--- src/rtl/controle_vez.sv ---
// controle_vez: tic-tac-toe turn sequencer; validates a move, writes the board once, checks win/draw, passes or skips the turn
// Ports: clock, reset (synchronous, active-low)
//   iniciar                  start/restart a game (only from OCIOSO or FIM)
//   jogar, posicao           one-cycle move strobe and the cell 0..8 it targets
//   casa_ocupada, vitoria    feedback from the board (cell pos_reg taken) and the win detector
//   jogador                  player on turn, drives the player display
//   registra, pos_reg        board write enable (one cycle per accepted move) and latched cell
//   erro_jogada, estourou    one-cycle pulses: rejected move, turn timed out
//   num_jogadas              moves written this game (0..9)
//   fim_jogo, empate, vencedor  game over level, draw flag, winning player
//   estado                   FSM state code for debug display
module controle_vez #(
  parameter int TIMEOUT = 5000,
  parameter int W_TIMER = 13,
  parameter bit JOGADOR_INICIAL = 1'b0
) (
  input  logic       clock,
  input  logic       reset,
  input  logic       iniciar,
  input  logic       jogar,
  input  logic [3:0] posicao,
  input  logic       casa_ocupada,
  input  logic       vitoria,
  output logic       jogador,
  output logic       registra,
  output logic [3:0] pos_reg,
  output logic       erro_jogada,
  output logic       estourou,
  output logic [3:0] num_jogadas,
  output logic       fim_jogo,
  output logic       empate,
  output logic       vencedor,
  output logic [2:0] estado
);
  typedef enum logic [2:0] {
    OCIOSO   = 3'd0,
    ESPERA   = 3'd1,
    VALIDA   = 3'd2,
    REGISTRA = 3'd3,
    VERIFICA = 3'd4,
    TROCA    = 3'd5,
    FIM      = 3'd6
  } estado_t;
  localparam logic [W_TIMER-1:0] ULTIMO = W_TIMER'(TIMEOUT - 1);
  estado_t state, state_n;
  logic [W_TIMER-1:0] timer, timer_n;
  logic [3:0] pos_n, num_n;
  logic jogador_n, erro_n, estourou_n, empate_n, vencedor_n;
  always_comb begin
    state_n = state;
    timer_n = timer;
    pos_n = pos_reg;
    num_n = num_jogadas;
    jogador_n = jogador;
    erro_n = 1'b0;
    estourou_n = 1'b0;
    empate_n = empate;
    vencedor_n = vencedor;
    case (state)
      OCIOSO, FIM:
        if (iniciar) begin
          state_n = ESPERA;
          timer_n = '0;
          num_n = '0;
          empate_n = 1'b0;
          vencedor_n = 1'b0;
          jogador_n = JOGADOR_INICIAL;
        end
      // a move on the last allowed cycle still counts; the timer only runs while the player idles
      ESPERA:
        if (jogar) begin
          pos_n = posicao;
          state_n = VALIDA;
        end else if (timer == ULTIMO) begin
          estourou_n = 1'b1;
          state_n = TROCA;
        end else timer_n = timer + 1'b1;
      // rejected moves keep the running timer so retries cannot stretch the turn
      VALIDA:
        if (pos_reg > 4'd8 || casa_ocupada) begin
          erro_n = 1'b1;
          state_n = ESPERA;
        end else state_n = REGISTRA;
      REGISTRA: begin
        num_n = (num_jogadas < 4'd9) ? num_jogadas + 4'd1 : num_jogadas;
        state_n = VERIFICA;
      end
      // a win on the ninth move is a win, not a draw
      VERIFICA:
        if (vitoria) begin
          vencedor_n = jogador;
          state_n = FIM;
        end else if (num_jogadas == 4'd9) begin
          empate_n = 1'b1;
          state_n = FIM;
        end else state_n = TROCA;
      TROCA: begin
        jogador_n = ~jogador;
        timer_n = '0;
        state_n = ESPERA;
      end
      default: state_n = OCIOSO;
    endcase
  end
  always_ff @(posedge clock) begin
    if (!reset) begin
      state <= OCIOSO;
      timer <= '0;
      pos_reg <= '0;
      num_jogadas <= '0;
      jogador <= JOGADOR_INICIAL;
      erro_jogada <= 1'b0;
      estourou <= 1'b0;
      empate <= 1'b0;
      vencedor <= 1'b0;
    end else begin
      state <= state_n;
      timer <= timer_n;
      pos_reg <= pos_n;
      num_jogadas <= num_n;
      jogador <= jogador_n;
      erro_jogada <= erro_n;
      estourou <= estourou_n;
      empate <= empate_n;
      vencedor <= vencedor_n;
    end
  end
  assign registra = (state == REGISTRA);
  assign fim_jogo = (state == FIM);
  assign estado = state;
endmodule

--- config.mk ---
export PLATFORM = asap7
export DESIGN_NAME = controle_vez
export DESIGN_NICKNAME = d
export VERILOG_FILES = /design/src/rtl/controle_vez.sv
export SDC_FILE = /design/constraint.sdc
export NUM_CORES = 1
export LEC_CHECK = 0
export BUFFER_PORTS_ARGS = -buffer_cell BUFx2_ASAP7_75t_R
export CORE_MARGIN = 3
export CORE_UTILIZATION = 58
export CORNER = WC
export CTS_CLUSTER_DIAMETER = 10
export CTS_CLUSTER_SIZE = 8
export DETAILED_ROUTE_END_ITERATION = 7
export HOLD_SLACK_MARGIN = 6.0
export PLACE_DENSITY = 0.87
export SYNTH_ARGS = -nofsm -noshare
export SYNTH_HDL_FRONTEND = slang
export SYNTH_SLANG_ARGS = --single-unit
--- constraint.sdc ---
# times in ps, capacitances in fF
create_clock -name clock -period 430 [get_ports clock]
set_input_delay 86 -clock clock [delete_from_list [all_inputs] [get_ports clock]]
set_output_delay 86 -clock clock [all_outputs]
set_load 2 [all_outputs]
Word-level counts from Yosys, hierarchy flattened
Index checks and enable logic that the tools add are counted.

$add $sub $neg: 2. Multipliers: 0. Divide/modulo/power cells: 0. Order comparisons: 2. Equal/unequal tests: 16. Shift operators: 0. Multiplexer cells: 23. Bitwise gates (word level): 3. Reductions and logical operators: 16.

Operators by type and width (number): two-way mux 13 bit (3); case mux 13 bit (3 select lines) (1); case mux 3 bit (6 select lines) (1); adder 13 x 1 -> 13 bit, second input constant (1); equality test 13 bit, second input constant (1); inequality test 2 bit, second input constant (6); equality test 3 bit, second input constant (3); two-way mux 3 bit (3); two-way mux 4 bit (2); case mux 4 bit (2 select lines) (1); AND reduction 2 bit (4); AND reduction 4 bit (2); equality test 3 x 2 -> 1 bit, second input constant (2); two-way mux 1 bit (6); two-way mux 2 bit (3); case mux 1 bit (2 select lines) (3); AND reduction 3 bit (2); nonzero test 2 bit (3); adder 4 x 1 -> 4 bit, second input constant (1); equality test 4 bit, second input constant (1); greater-than comparator 4 bit, second input constant (1); < comparator 4 bit, second input constant (1); equality test 3 x 1 -> 1 bit, second input constant (1); logical NOT 3 bit (1); other kinds (7) (9).

Register bits after elaboration: 29. Latch bits: 0. Memory bits (writable): 0. Bits in read-only memories: 0. Input port bits: 10. Output and inout bits: 18. Logic and storage cells: 71. Memories: 0.

Longest topological paths before layout
Gate-level depths: netlist of run 1.

Word-level depth: 4. Gate-level depth with buffers: 8. Mapped depth without buffers: 5.

Worst setup path after synthesis of run 1
No wires, ideal clock.

Path type: reg-to-reg. Start: register timer[5]. End: register timer[12]. Library setup time: 9.2 ps. Arrival: 378.3 ps. Required time: 420.8 ps. Slack: 42.5 ps. Cell stages (with the launch flop): 6. Buffers on the path: 0. Period minus slack after synthesis: 387.5 ps. Cell sequence: DFFHQNx1 -> OR5x1 -> OR4x1 -> OR3x1 -> AO22x1 -> AO21x2.

Longest elaborated chain between the ends: 4. Elaborated cells between the ends (all ways): 7. Classes of those cells: add/sub: 1; eq/ne: 2; mux: 3; reduce/logical: 1.

RTL lines: start, declared (line 46) `logic [W_TIMER-1:0] timer, timer_n;`; start signal, assigned (line 118) `timer <= timer_n;`; adder 13 x 1 -> 13 bit (line 77) `end else timer_n = timer + 1'b1;`; two-way mux 13 bit (line 74) `end else if (timer == ULTIMO) begin`; two-way mux 13 bit (line 71) `if (jogar) begin`; case mux 13 bit (3 select lines) (line 59) `case (state)`.

Several ways; a longest one is shown, not always the timed one. The select of a mux whose other input is x is not followed. A chain may end at the register's enable or synchronous reset.

Worst setup path in the final report of run 1
Start: register state[0] (netlist: estado[0]). End: register timer[10].

Longest elaborated chain between the ends: 4. Elaborated cells between the ends (all ways): 11. Classes of those cells: eq/ne: 6; mux: 1; reduce/logical: 4.

RTL lines: start, declared (line 45) `estado_t state, state_n;`; start signal, assigned (line 117) `state <= state_n;`; equality test 3 bit or logical NOT 3 bit (tied branches) (line 59); OR reduction 2 bit (line 59); inequality test 2 bit (no line) or nonzero test 3 bit (tied branches); AND reduction 4 bit (no line).

Several ways; a longest one is shown, not always the timed one.

==> results of run 1 <==
-- layout make-up --
cell class                 count  area, sq um  share of cell area, %
multi-input combinational    134         14.6                   48.5
sequential                    29         8.46                   28.0
timing repair buffer          50         3.67                   12.2
inverter                      31         1.46                   4.84
tap                           48         1.40                   4.64
clock buffer                   7        0.554                   1.84
-- power breakdown --
| part | leakage [nW] | total (mW) | switching, mW | internal, mW |
|---|---|---|---|---|
| registers | 74.2 | 0.0818 | 0.00700 | 0.0747 |
| clock network | 7.54 | 0.0351 | 0.0208 | 0.0143 |
| logic | 294 | 0.121 | 0.0642 | 0.0561 |
| total | 375 | 0.237 | 0.0919 | 0.145 |
-- synthesized netlist by cell type --
master / n
AOI221x1_ASAP7_75t_R: 1
AOI211x1_ASAP7_75t_R: 1
AND2x4_ASAP7_75t_R: 1
INVx3_ASAP7_75t_R: 2
OR5x2_ASAP7_75t_R: 1
OR5x1_ASAP7_75t_R: 1
NOR2x2_ASAP7_75t_R: 1
XNOR2x2_ASAP7_75t_R: 1
OR3x2_ASAP7_75t_R: 1
AOI21x1_ASAP7_75t_R: 7
NAND2x1_ASAP7_75t_R: 11
AO21x1_ASAP7_75t_R: 14
AO21x2_ASAP7_75t_R: 4
OA21x2_ASAP7_75t_R: 10
OR3x1_ASAP7_75t_R: 7
OR4x1_ASAP7_75t_R: 5
BUFx3_ASAP7_75t_R: 2
DFFHQNx1_ASAP7_75t_R: 29
AO22x2_ASAP7_75t_R: 1
AND2x2_ASAP7_75t_R: 6
NAND3x1_ASAP7_75t_R: 1
OA211x2_ASAP7_75t_R: 11
BUFx6f_ASAP7_75t_R: 6
INVx4_ASAP7_75t_R: 1
AO22x1_ASAP7_75t_R: 8
AO32x1_ASAP7_75t_R: 2
AND4x1_ASAP7_75t_R: 7
AND3x1_ASAP7_75t_R: 12
AO31x2_ASAP7_75t_R: 1
INVx1_ASAP7_75t_R: 28
AND5x1_ASAP7_75t_R: 4
AND5x2_ASAP7_75t_R: 2
NOR3x2_ASAP7_75t_R: 1
OAI21x1_ASAP7_75t_R: 3
NOR2x1_ASAP7_75t_R: 6
BUFx2_ASAP7_75t_R: 13
OR2x2_ASAP7_75t_R: 3
-- path summary, 6_finish.rpt --
path / from / to / depth (start not counted)
worst min-delay path: vitoria / empate$_SDFFE_PN0P_ / 3
worst min register to register: empate$_SDFFE_PN0P_ / empate$_SDFFE_PN0P_ / 1
worst max register to register: estado[0]$_SDFFE_PN0P_ / timer[10]$_SDFFE_PN0P_ / 6
worst max-delay path: estado[0]$_SDFFE_PN0P_ / timer[10]$_SDFFE_PN0P_ / 6
-- worst max-delay path, stage by stage (launching register included) --
cell and delay, ps:
DFFHQNx1_ASAP7_75t_R 104, BUFx2_ASAP7_75t_R 51, OR4x1_ASAP7_75t_R 61, AOI211x1_ASAP7_75t_R 55, BUFx3_ASAP7_75t_R 54, AND4x1_ASAP7_75t_R 47, AO21x2_ASAP7_75t_R 26
-- cells by family after synthesis --
kind of cell	synth area share, %
buffers and inverters	13.0
AOI/OAI and AO/OA	26.9
xor gates and xnor gates	0.605
and+or+nand+nor	27.5
DFF	31.9
-- timing repair --
item                                    CTS  global route
endpoints found under the setup margin    1             2
hold endpoints to repair                  0             0
setup buffers                             1             3
-- routing by layer --
layer,GRT usage [%],up-vias
M7,0,-
M6,0,0
M5,1.13,0
M4,2.27,17
M3,7.28,132
M2,9.15,1098
M1,-,823
-- through the flow --
stage	setup WS [ps]	TNS, ps	area, sq um
5_1_grt	-0.116	-0.116	30.2
2_1_floorplan	42.5	0	26.5
6_report	11.6	0	30.2
4_1_cts	3.83	0	29.9
3_3_place_gp	25.8	0	29.3
3_5_place_dp	21.6	0	29.3
==> summary.md, run 1 <==
| Metric | Value |
|---|---|
| Result of the run | `completed` |
| Wire length per cell | `1.82 um` |
| PnR Total Power | `237 uW` |
| DP HPWL | `419 um` |
| Cell Count Post-Placement | `288` |
| Worst Path Max Fanout | `8` |
| Number of buffers inserted during clock tree synthesis | `5` |
| Synthesized flop and latch total | `29` |
| Clock slew at reported path FFs | `43 ps` |
| Sum of routed wire segments on M2 | `216 um` |
| Number of max-cap violations | `0` |
| Shortest period the worst path allows | `418 ps` |
| Clock latency at the later pin of the worst-skew pair | `75 ps` |
| Clock sink count | `29` |
| Post-layout instance count excluding filler cells | `299` |
| Leading cell type in the layout, fill and taps excluded | `BUFx2_ASAP7_75t_R` |
| Fraction of layout instances using a drive strength above 1 | `41.4%` |
| Area fraction of the dominant cell type after synthesis | `31.9%` |
| Category of the worst setup path launch point | `flip-flop` |
| M3 wire length | `244 um` |
| Average cell area after synthesis | `0.123 sq um` |
| Worst vdd ir | `2.10 mV` |
| Full die area | `163 sq um` |
| Post-layout util | `69.5%` |
| Crit path required time | `485 ps` |
| Via count | `2070` |
| Die X-Extent | `12.8 um` |
| Wire length reported by the detailed router | `545 um` |
| Floorplan die height | `12.8 um` |
| Final hold violation count | `0` |
| Buffer cell driving the clock tree root | `BUFx2_ASAP7_75t_R` |
| Cts-stage hold buffer count | `0` |
| First-pass GRT wire length | `875 um` |
| Area contributors post-synth | `DFFHQNx1_ASAP7_75t_R (32%), OA211x2_ASAP7_75t_R (4.8%), AO21x1_ASAP7_75t_R (4.6%), INVx1_ASAP7_75t_R (4.6%), AND3x1_ASAP7_75t_R (4.0%)` |
| Peak Freq | `2.39 GHz` |
| Hold Slack | `47.7 ps` |
| Number of violations reported at the end of detailed-routing iteration 0 | `60` |
| Initial core utilization | `61.1%` |
| Total track usage | `4.06%` |
| DR DRC count | `0` |
| Post-synth cell types | `37` |
| Worst-case register-to-register setup slack | `12 ps` |
| Number of inserted filler cells in the final layout | `227` |
| Number of warnings issued by yosys | `1` |
| Area growth, synth to finish | `13.7%` |
| Core footprint | `43.4 sq um` |
| Most used cells in the layout excluding fill and tap cells | `BUFx2_ASAP7_75t_R (54), DFFHQNx1_ASAP7_75t_R (29), INVx1_ASAP7_75t_R (28), AO21x1_ASAP7_75t_R (14), AND3x1_ASAP7_75t_R (12)` |
| Sequential element share of the synthesized area | `31.9%` |
| GR Overflow Total | `0` |
| Global placement routability congestion | `0.522` |
| Type of the worst setup path | `reg -> reg` |
| Gate count after technology mapping | `215` |
| Largest net degree at the start of global routing | `28` |
| Synthesized netlist net count | `225` |
| Static leakage | `375 nW` |
| Count of standard-cell rows | `24` |
| Post-CTS resize count | `0` |
| Mapped cell area | `26.5 sq um` |
| Per-cell via count in the routed design | `6.92` |
| Hold Path Class | `in -> reg` |
| Final clock skew | `6.77 ps` |
| I/O Pins | `28` |
| Least-Margin Pin Slew | `101 ps` |
| Crit path DAT | `473 ps` |
| CTS tree | `done` |
| P per Cell Area | `7870 nW/um^2` |
| Final Max Tran Viols | `0` |
| Largest register FFs | `13` |
| Count of buffers inserted at the top-level ports | `27` |
| Ant diodes | `0` |
| Worst slew margin relative to its limit | `68.4%` |
| Vias in the first global route | `1815` |
| Highest metal layer used by the detailed router | `M5` |
| Library cell with the largest summed area after synthesis | `DFFHQNx1_ASAP7_75t_R` |
| DR pass1 iterations | `4` |
| Share of the clock period used by the worst path | `97.3%` |
| Final ANT Viol Nets | `0` |
| Final-report setup violation count | `0` |
| Nets | `261` |
| M4 wire length | `68 um` |
| Capturing element type of the critical path | `flip-flop` |
| Depth of the CTS H-tree | `2` |
| Bufs on Longest Clock Path | `2` |
Power figures use the tool's default switching activity.
==> inputs of run 2 (changes only) <==
--- a/config.mk
+++ b/config.mk
@@ -5,6 +5,7 @@
 export SDC_FILE = /design/constraint.sdc
 export NUM_CORES = 1
 export LEC_CHECK = 0
+export ABC_AREA = 1
 export BUFFER_PORTS_ARGS = -buffer_cell BUFx2_ASAP7_75t_R
 export CORE_MARGIN = 3
 export CORE_UTILIZATION = 58
@@ -13,7 +14,7 @@
 export CTS_CLUSTER_SIZE = 8
 export DETAILED_ROUTE_END_ITERATION = 7
 export HOLD_SLACK_MARGIN = 6.0
-export PLACE_DENSITY = 0.87
+export PLACE_DENSITY = 0.86
 export SYNTH_ARGS = -nofsm -noshare
 export SYNTH_HDL_FRONTEND = slang
 export SYNTH_SLANG_ARGS = --single-unit
==> run 2 against run 1 <==
Against the previous run: via count up 5.5%; first-iteration DRC count up 55%; global-route usage up 0.063 points; die area up 4.3%; setup slack worse by 3.0 ps; non-clock buffer count down 13; combinational power up 13%; power up 14%; synthesized cell count up 14%; critical endpoint is now timer[1]$_SDFFE_PN0P_.
==> summary.md, run 2 <==
| Metric | Value |
|---|---|
| Result of the run | `completed` |
| Async S/R FF share, synth | `0% (unchanged)` |
| Bufs on Longest Clock Path | `2 (unchanged)` |
| Largest register FFs | `13 (unchanged)` |
| Least-Margin Pin Slew | `153 ps (+51.6 ps)` |
| Library cell with the largest summed area after synthesis | `DFFHQNx1_ASAP7_75t_R` |
| Category of the worst setup path launch point | `flip-flop` |
| Crit path DAT | `472 ps (-2 ps)` |
| Gate count after technology mapping | `246 (+14%)` |
| Via count | `2184 (+5.5%)` |
| Worst Path Max Fanout | `7 (-1)` |
| Unrepaired setup endpoints after global routing | `false` |
| Number of warnings issued by yosys | `1 (unchanged)` |
| Number of violations reported at the end of detailed-routing iteration 0 | `93 (+55%)` |
| Peak Freq | `2.37 GHz (-0.71%)` |
| Wire length per cell | `1.75 um (-4.1%)` |
| Die X-Extent | `13.0 um (+2.1%)` |
| I/O Pins | `28 (unchanged)` |
| Synthesized flop and latch total | `29 (unchanged)` |
| Leading cell type in the layout, fill and taps excluded | `BUFx2_ASAP7_75t_R` |
| Wire length reported by the detailed router | `577 um (+5.9%)` |
| GR Overflow Total | `0 (unchanged)` |
| Static leakage | `396 nW (+5.5%)` |
| Final Max Tran Viols | `0 (unchanged)` |
| Number of max-cap violations | `0 (unchanged)` |
| Type of the worst setup path | `reg -> reg` |
| Commonest cells in the synthesized netlist | `INVx1_ASAP7_75t_R (35), DFFHQNx1_ASAP7_75t_R (29), NAND2x1_ASAP7_75t_R (29), AOI21x1_ASAP7_75t_R (23), NOR2x1_ASAP7_75t_R (20)` |
| Most used flip-flop cell after synthesis | `DFFHQNx1_ASAP7_75t_R` |
| Buffer cell driving the clock tree root | `BUFx2_ASAP7_75t_R` |
| CTS tree | `done` |
| Core footprint | `47.0 sq um (+8.4%)` |
| Worst slew margin relative to its limit | `52.2% (-16 points)` |
| Area contributors post-synth | `DFFHQNx1_ASAP7_75t_R (29%), AOI21x1_ASAP7_75t_R (9.3%), NAND2x1_ASAP7_75t_R (8.8%), OAI21x1_ASAP7_75t_R (7.7%), NOR2x1_ASAP7_75t_R (6.1%)` |
| Average cell area after synthesis | `0.117 sq um (-5.4%)` |
| Number of buffers inserted during clock tree synthesis | `5 (unchanged)` |
| First-pass GRT wire length | `910 um (+4.0%)` |
| Area growth, synth to finish | `14.9%` |
| Post-synth cell types | `30 (-19%)` |
| Post-placement cell area | `32.0 sq um (+9.1%)` |
| Vias in the first global route | `1938 (+6.8%)` |
| Shortest period the worst path allows | `421 ps (+3.00 ps)` |
| Final ANT Viol Nets | `0 (unchanged)` |
| P per Cell Area | `8200 nW/um^2 (+4.1%)` |
| Count of standard-cell rows | `25 (+4.2%)` |
| Largest net degree at the start of global routing | `14 (-50%)` |
| Synthesized netlist net count | `256 (+14%)` |
| Share of the clock period used by the worst path | `98.0% (+0.70 points)` |
| DR DRC count | `0 (unchanged)` |
| Global placement routability congestion | `0.536 (+2.6%)` |
| Most used cells in the layout excluding fill and tap cells | `BUFx2_ASAP7_75t_R (40), INVx1_ASAP7_75t_R (35), DFFHQNx1_ASAP7_75t_R (29), NAND2x1_ASAP7_75t_R (28), AOI21x1_ASAP7_75t_R (23)` |
| Per-cell via count in the routed design | `6.62 (-4.4%)` |
| Final clock skew | `10.7 ps (+3.89 ps)` |
| Final hold violation count | `0 (unchanged)` |
| Crit path required time | `480 ps (-5 ps)` |
| DP HPWL | `439 um (+4.6%)` |
| Depth of the CTS H-tree | `2 (unchanged)` |
| Worst vdd ir | `3.25 mV (+55%)` |
| Nets | `289 (+11%)` |
| Ant diodes | `0 (unchanged)` |
| Clock slew at reported path FFs | `52 ps (+9 ps)` |
| TNS Setup | `0 ps (unchanged)` |
| Full die area | `170 sq um (+4.3%)` |
| Sequential element share of the synthesized area | `29.5% (-2.4 points)` |
| Final-report setup violation count | `0 (unchanged)` |
| Hold Path Class | `in -> reg` |
| Top-count cell post-synth | `INVx1_ASAP7_75t_R` |
| DR pass1 iterations | `2 (-2)` |
| Total track usage | `4.13% (+0.063 points)` |
| Cts-stage hold buffer count | `0 (unchanged)` |
| Area fraction of the dominant cell type after synthesis | `29.5% (-2.4 points)` |
| Clock sink count | `29 (unchanged)` |
| Count of buffers inserted at the top-level ports | `27 (unchanged)` |
| Initial core utilization | `61.1% (-0.068 points)` |
| Capturing element type of the critical path | `flip-flop` |
| Fraction of layout instances using a drive strength above 1 | `27.5% (-14 points)` |
| Mapped cell area | `28.7 sq um (+8.2%)` |
| Clock latency at the later pin of the worst-skew pair | `79 ps (+4 ps)` |
| Floorplan die height | `13.0 um (+2.1%)` |
| Area of all placed cells without fillers | `33.0 sq um (+9.4%)` |
## run 2: worst paths after layout
kind / depth (start not counted) / slack (ps) / start / to
hold reg to reg: 1 / 94 / num_jogadas[1]$_SDFFE_PN0P_ / num_jogadas[1]$_SDFFE_PN0P_
hold / removal: 3 / 55 / iniciar / empate$_SDFFE_PN0P_
setup reg to reg: 7 / 9 / estado[2]$_SDFFE_PN0P_ / timer[1]$_SDFFE_PN0P_
setup / recovery: 7 / 9 / estado[2]$_SDFFE_PN0P_ / timer[1]$_SDFFE_PN0P_
## run 2: layout make-up
class | count | area [sq um]
Timing Repair Buffer | 37 | 2.83
Fill cell | 245 | 14.0
Multi-Input combinational cell | 165 | 17.5
Inverter | 41 | 1.95
Tap cell | 50 | 1.46
Sequential cell | 29 | 8.46
Clock buffer | 8 | 0.846
## run 2: cell families (layout without fill, tap and decap cells)
| family | count (synthesis) | in the layout | synth area share (%) |
|---|---|---|---|
| AND/OR/NAND/NOR | 94 | 94 | 33.3 |
| flip-flops | 29 | 29 | 29.5 |
| AO/OA/AOI/OAI | 70 | 70 | 26.7 |
| XOR/XNOR | 1 | 1 | 0.559 |
| buffers and inverters | 52 | 86 | 9.95 |
## run 2: metal layers
| metal | wire length [um] | share of wire [%] | vias to the layer above | GRT usage, % |
|---|---|---|---|---|
| M1 | - | - | 863 | - |
| M2 | 200 | 35 | 1164 | 8.52 |
| M3 | 263 | 46 | 132 | 7.56 |
| M4 | 84 | 15 | 25 | 2.63 |
| M5 | 29 | 5.0 | 0 | 1.49 |
| M6 | 0 | 0 | 0 | 0 |
| M7 | 0 | 0 | - | 0 |
## run 2: power by group
part / leakage [nW] / switching, mW / internal [mW] / total (mW)
clock network: 14.1 / 0.0221 / 0.0262 / 0.0483
registers: 74.3 / 0.00898 / 0.0763 / 0.0853
logic: 308 / 0.0888 / 0.0479 / 0.137
## run 2: repair_timing
item / 4_1_cts / 5_1_grt
resized for setup: 0 / 3
setup buffers: 0 / 1
setup endpoints to repair: 0 / 10
## run 2: critical path: stages (launching register included)
cell and delay [ps]:
DFFHQNx1_ASAP7_75t_R 127, INVx3_ASAP7_75t_R 34, NOR2x2_ASAP7_75t_R 40, INVx3_ASAP7_75t_R 38, NOR2x2_ASAP7_75t_R 31, OAI21x1_ASAP7_75t_R 44, OR3x1_ASAP7_75t_R 57, AOI21x1_ASAP7_75t_R 18
## run 2: per-stage QoR
| stage | util (%) | hold WS [ps] | cells | worst slack, ps | power, mW |
|---|---|---|---|---|---|
| 2_1_floorplan | - | 89.4 | 246 | 15.2 | 0.202 |
| 3_3_place_gp | 68.0 | 94.5 | 321 | 23.1 | 0.221 |
| 3_5_place_dp | 68.0 | 94.6 | 321 | 17.3 | 0.222 |
| 4_1_cts | 69.8 | 52.5 | 329 | 0.834 | 0.268 |
| 5_1_grt | 70.2 | 46.9 | 330 | 2.83 | 0.280 |
| 6_report | 70.2 | 54.7 | 330 | 8.59 | 0.271 |
==> inputs of run 3 (changes only) <==
--- a/config.mk
+++ b/config.mk
@@ -7,14 +7,15 @@
 export LEC_CHECK = 0
 export ABC_AREA = 1
 export BUFFER_PORTS_ARGS = -buffer_cell BUFx2_ASAP7_75t_R
+export CORE_ASPECT_RATIO = 1.25
 export CORE_MARGIN = 3
-export CORE_UTILIZATION = 58
+export CORE_UTILIZATION = 50
 export CORNER = WC
 export CTS_CLUSTER_DIAMETER = 10
 export CTS_CLUSTER_SIZE = 8
 export DETAILED_ROUTE_END_ITERATION = 7
 export HOLD_SLACK_MARGIN = 6.0
-export PLACE_DENSITY = 0.86
+export PLACE_DENSITY = 0.77
 export SYNTH_ARGS = -nofsm -noshare
 export SYNTH_HDL_FRONTEND = slang
 export SYNTH_SLANG_ARGS = --single-unit
==> run 3 against run 2 <==
Against the previous run: clock skew down 3.3 ps; power is 0.54% higher; critical path depth is 3 lower; setup slack gained 4.9 ps; wire length down 1.9%; clock-buffer cell count did not move; die area up 8.8%; final area increased by 1.5%; first-iteration DRC count fell by 52%; sequential cell count did not move; via count is 4.3% lower.
==> summary.md, run 3 (same netlist as run 2, synthesis figures left out) <==
| Metric | Value |
|---|---|
| Result of the run | `completed` |
| DR pass1 iterations | `4 (+2)` |
| Count of buffers inserted at the top-level ports | `27 (unchanged)` |
| Shortest period the worst path allows | `417 ps (-4.88 ps)` |
| Worst hold path startpoint | `casa_ocupada` |
| TNS Setup | `0 ps (unchanged)` |
| Bufs on Longest Clock Path | `2 (unchanged)` |
| Number of buffers inserted during clock tree synthesis | `5 (unchanged)` |
| Total track usage | `3.77% (-0.35 points)` |
| Type of the worst setup path | `reg -> out` |
| Largest register FFs | `13 (unchanged)` |
| Number of violations reported at the end of detailed-routing iteration 0 | `45 (-52%)` |
| Final Max Tran Viols | `0 (unchanged)` |
| Capturing element type of the critical path | `output port` |
| Crit path required time | `344 ps (-136 ps)` |
| R2R cell count | `8 (+1)` |
| Origin of the critical flop-to-flop path | `estado[2]$_SDFFE_PN0P_` |
| Buffer cell driving the clock tree root | `BUFx2_ASAP7_75t_R` |
| Final ANT Viol Nets | `0 (unchanged)` |
| Category of the worst setup path launch point | `flip-flop` |
| GR Util M2 | `8.00% (-0.51 points)` |
| First-pass GRT wire length | `926 um (+1.8%)` |
| I/O Pins | `28 (unchanged)` |
| Full die area | `185 sq um (+8.8%)` |
| Count of standard-cell rows | `30 (+20%)` |
| Largest net degree at the start of global routing | `14 (unchanged)` |
| Share of the clock period used by the worst path | `96.9% (-1.1 points)` |
| Nets | `293 (+1.4%)` |
| Fraction of layout instances using a drive strength above 1 | `28.5% (+1.0 points)` |
| Number of inserted filler cells in the final layout | `298 (+22%)` |
| DR DRC count | `0 (unchanged)` |
| M3 global-route usage | `7.61% (+0.054 points)` |
| M4 demand-to-capacity share in global routing | `1.05% (-1.6 points)` |
| Leading cell type in the layout, fill and taps excluded | `BUFx2_ASAP7_75t_R` |
| Final clock skew | `7.39 ps (-3.27 ps)` |
| Clock latency at the later pin of the worst-skew pair | `75 ps (-4 ps)` |
| Global placement routability congestion | `0.551 (+2.8%)` |
| Vias in the first global route | `1992 (+2.8%)` |
| Per-cell via count in the routed design | `6.07 (-8.2%)` |
| Peak Freq | `2.40 GHz (+1.2%)` |
| Wire length per cell | `1.65 um (-5.9%)` |
| Register area | `8.46 sq um (unchanged)` |
| GR Overflow Total | `0 (unchanged)` |
| Die X-Extent | `12.8 um (-2.0%)` |
| Hold Slack | `53.8 ps (-0.907 ps)` |
| Least-Margin Pin Slew | `133 ps (-19.7 ps)` |
| Cts-stage hold buffer count | `0 (unchanged)` |
| Most used cells in the layout excluding fill and tap cells | `BUFx2_ASAP7_75t_R (43), INVx1_ASAP7_75t_R (35), DFFHQNx1_ASAP7_75t_R (29), NAND2x1_ASAP7_75t_R (28), AOI21x1_ASAP7_75t_R (23)` |
| Worst vdd ir | `2.88 mV (-11%)` |
| Wire length reported by the detailed router | `566 um (-1.9%)` |
| Most used cell, CP | `BUFx2_ASAP7_75t_R` |
| P per Cell Area | `8120 nW/um^2 (-0.99%)` |
| Depth of the CTS H-tree | `2 (unchanged)` |
| Post-layout util | `61.3% (-8.9 points)` |
| Hold Path Class | `in -> reg` |
| Worst slew margin relative to its limit | `58.4% (+6.2 points)` |
| Worst-case register-to-register setup slack | `15 ps (+6 ps)` |
| PnR Total Power | `272 uW (+0.54%)` |
| Via count | `2089 (-4.3%)` |
| Static leakage | `400 nW (+0.86%)` |
| Endpoint with the worst hold slack | `erro_jogada$_SDFF_PN0_` |
| DP HPWL | `460 um (+4.9%)` |
| Total buffers and inverters traversed by the critical path | `3 (+1)` |
| Ant diodes | `0 (unchanged)` |
| Number of max-cap violations | `0 (unchanged)` |
| Worst Path Max Fanout | `4 (-3)` |
| Crit-path leading delay family | `buffers and inverters` |
| CTS tree | `done` |
| CP peak stage delay | `102 ps (-25 ps)` |
| Clock slew at reported path FFs | `47 ps (-4 ps)` |
| Final-report setup violation count | `0 (unchanged)` |
| Critical path cell sequence | `BUFx2 -> INVx3 -> AND3x1 -> BUFx2` |
| Layer with the highest usage after global routing | `M2` |
| Area growth, synth to finish | `16.7%` |
| Critical register-to-register path endpoint | `timer[7]$_SDFFE_PN0P_` |
| Initial core utilization | `52.5% (-8.5 points)` |
| Clock sink count | `29 (unchanged)` |
| Floorplan die height | `14.5 um (+11%)` |
| Core footprint | `54.7 sq um (+16%)` |
| Crit path DAT | `331 ps (-141 ps)` |
| Slowest cell on the critical path | `DFFHQNx1_ASAP7_75t_R` |
| Area of the multi-input gates | `17.5 sq um (unchanged)` |
| Number of instances on the worst hold path | `4 (+1)` |
| Final hold violation count | `0 (unchanged)` |
-- run 3: cell count changes in the layout (fill, tap and decap cells not counted), sizes merged --
cell  previous run  this run
BUF             45        49
-- run 3: cell type report --
class	count	area share (%)
sequential	29	25.2
clock buffer	8	2.39
inverter	41	5.83
multi-input combinational	165	52.1
tap	60	5.22
timing repair buffer	41	9.23
-- run 3: stage by stage --
stage               cell area, sq um  setup WS, ps  cells
floorplan                       28.7          15.2    246
global placement                32.3          27.6    333
detailed placement              32.3          14.3    333
CTS                             33.3          2.35    343
global route                    33.5        -0.140    344
finish                          33.5          13.5    344
-- run 3: power breakdown --
| group | total (mW) | leakage, nW | switching (mW) | internal, mW |
|---|---|---|---|---|
| Combinational | 0.142 | 313 | 0.0895 | 0.0517 |
| Clock | 0.0457 | 12.7 | 0.0222 | 0.0234 |
| Sequential | 0.0849 | 74.3 | 0.00851 | 0.0763 |
| Total | 0.272 | 400 | 0.120 | 0.151 |
-- run 3: what timing repair did --
action	CTS	global route
endpoints found under the setup margin	1	13
cloned	0	0
gates resized for setup	1	4
setup buffers	2	1
pin swaps	0	0
-- run 3: worst max path at each step --
| stage | slack (ps) | endpoint | startpoint | cells after the start |
|---|---|---|---|---|
| 2_1_floorplan | 15 | timer[5]$_SDFFE_PN0P_ | estado[0]$_SDFFE_PN0P_ | 8 |
| 3_3_place_gp | 28 | timer[12]$_SDFFE_PN0P_ | timer[0]$_SDFFE_PN0P_ | 8 |
| 3_5_place_dp | 14 | num_jogadas[2]$_SDFFE_PN0P_ | estado[1]$_SDFFE_PN0P_ | 9 |
| 4_1_cts | 2 | timer[3]$_SDFFE_PN0P_ | estado[2]$_SDFFE_PN0P_ | 8 |
| 5_1_grt | -0.1 | estado[2]$_SDFFE_PN0P_ | estado[1]$_SDFFE_PN0P_ | 9 |
| 6_report | 13 | fim_jogo | estado[2]$_SDFFE_PN0P_ | 4 |
-- run 3: routing by layer --
layer	vias up	wire length, um
M1	871	-
M2	1099	219
M3	97	287
M4	20	33
M5	2	25
M6	0	0
M7	-	0
-- run 3: worst reg2reg max path, stage delays in order, from the launching register on --
cell and delay, ps:
DFFHQNx1_ASAP7_75t_R 101, BUFx2_ASAP7_75t_R 51, INVx3_ASAP7_75t_R 21, NOR2x2_ASAP7_75t_R 35, INVx3_ASAP7_75t_R 39, NOR2x2_ASAP7_75t_R 29
OAI21x1_ASAP7_75t_R 41, OR3x1_ASAP7_75t_R 56, AOI21x1_ASAP7_75t_R 19
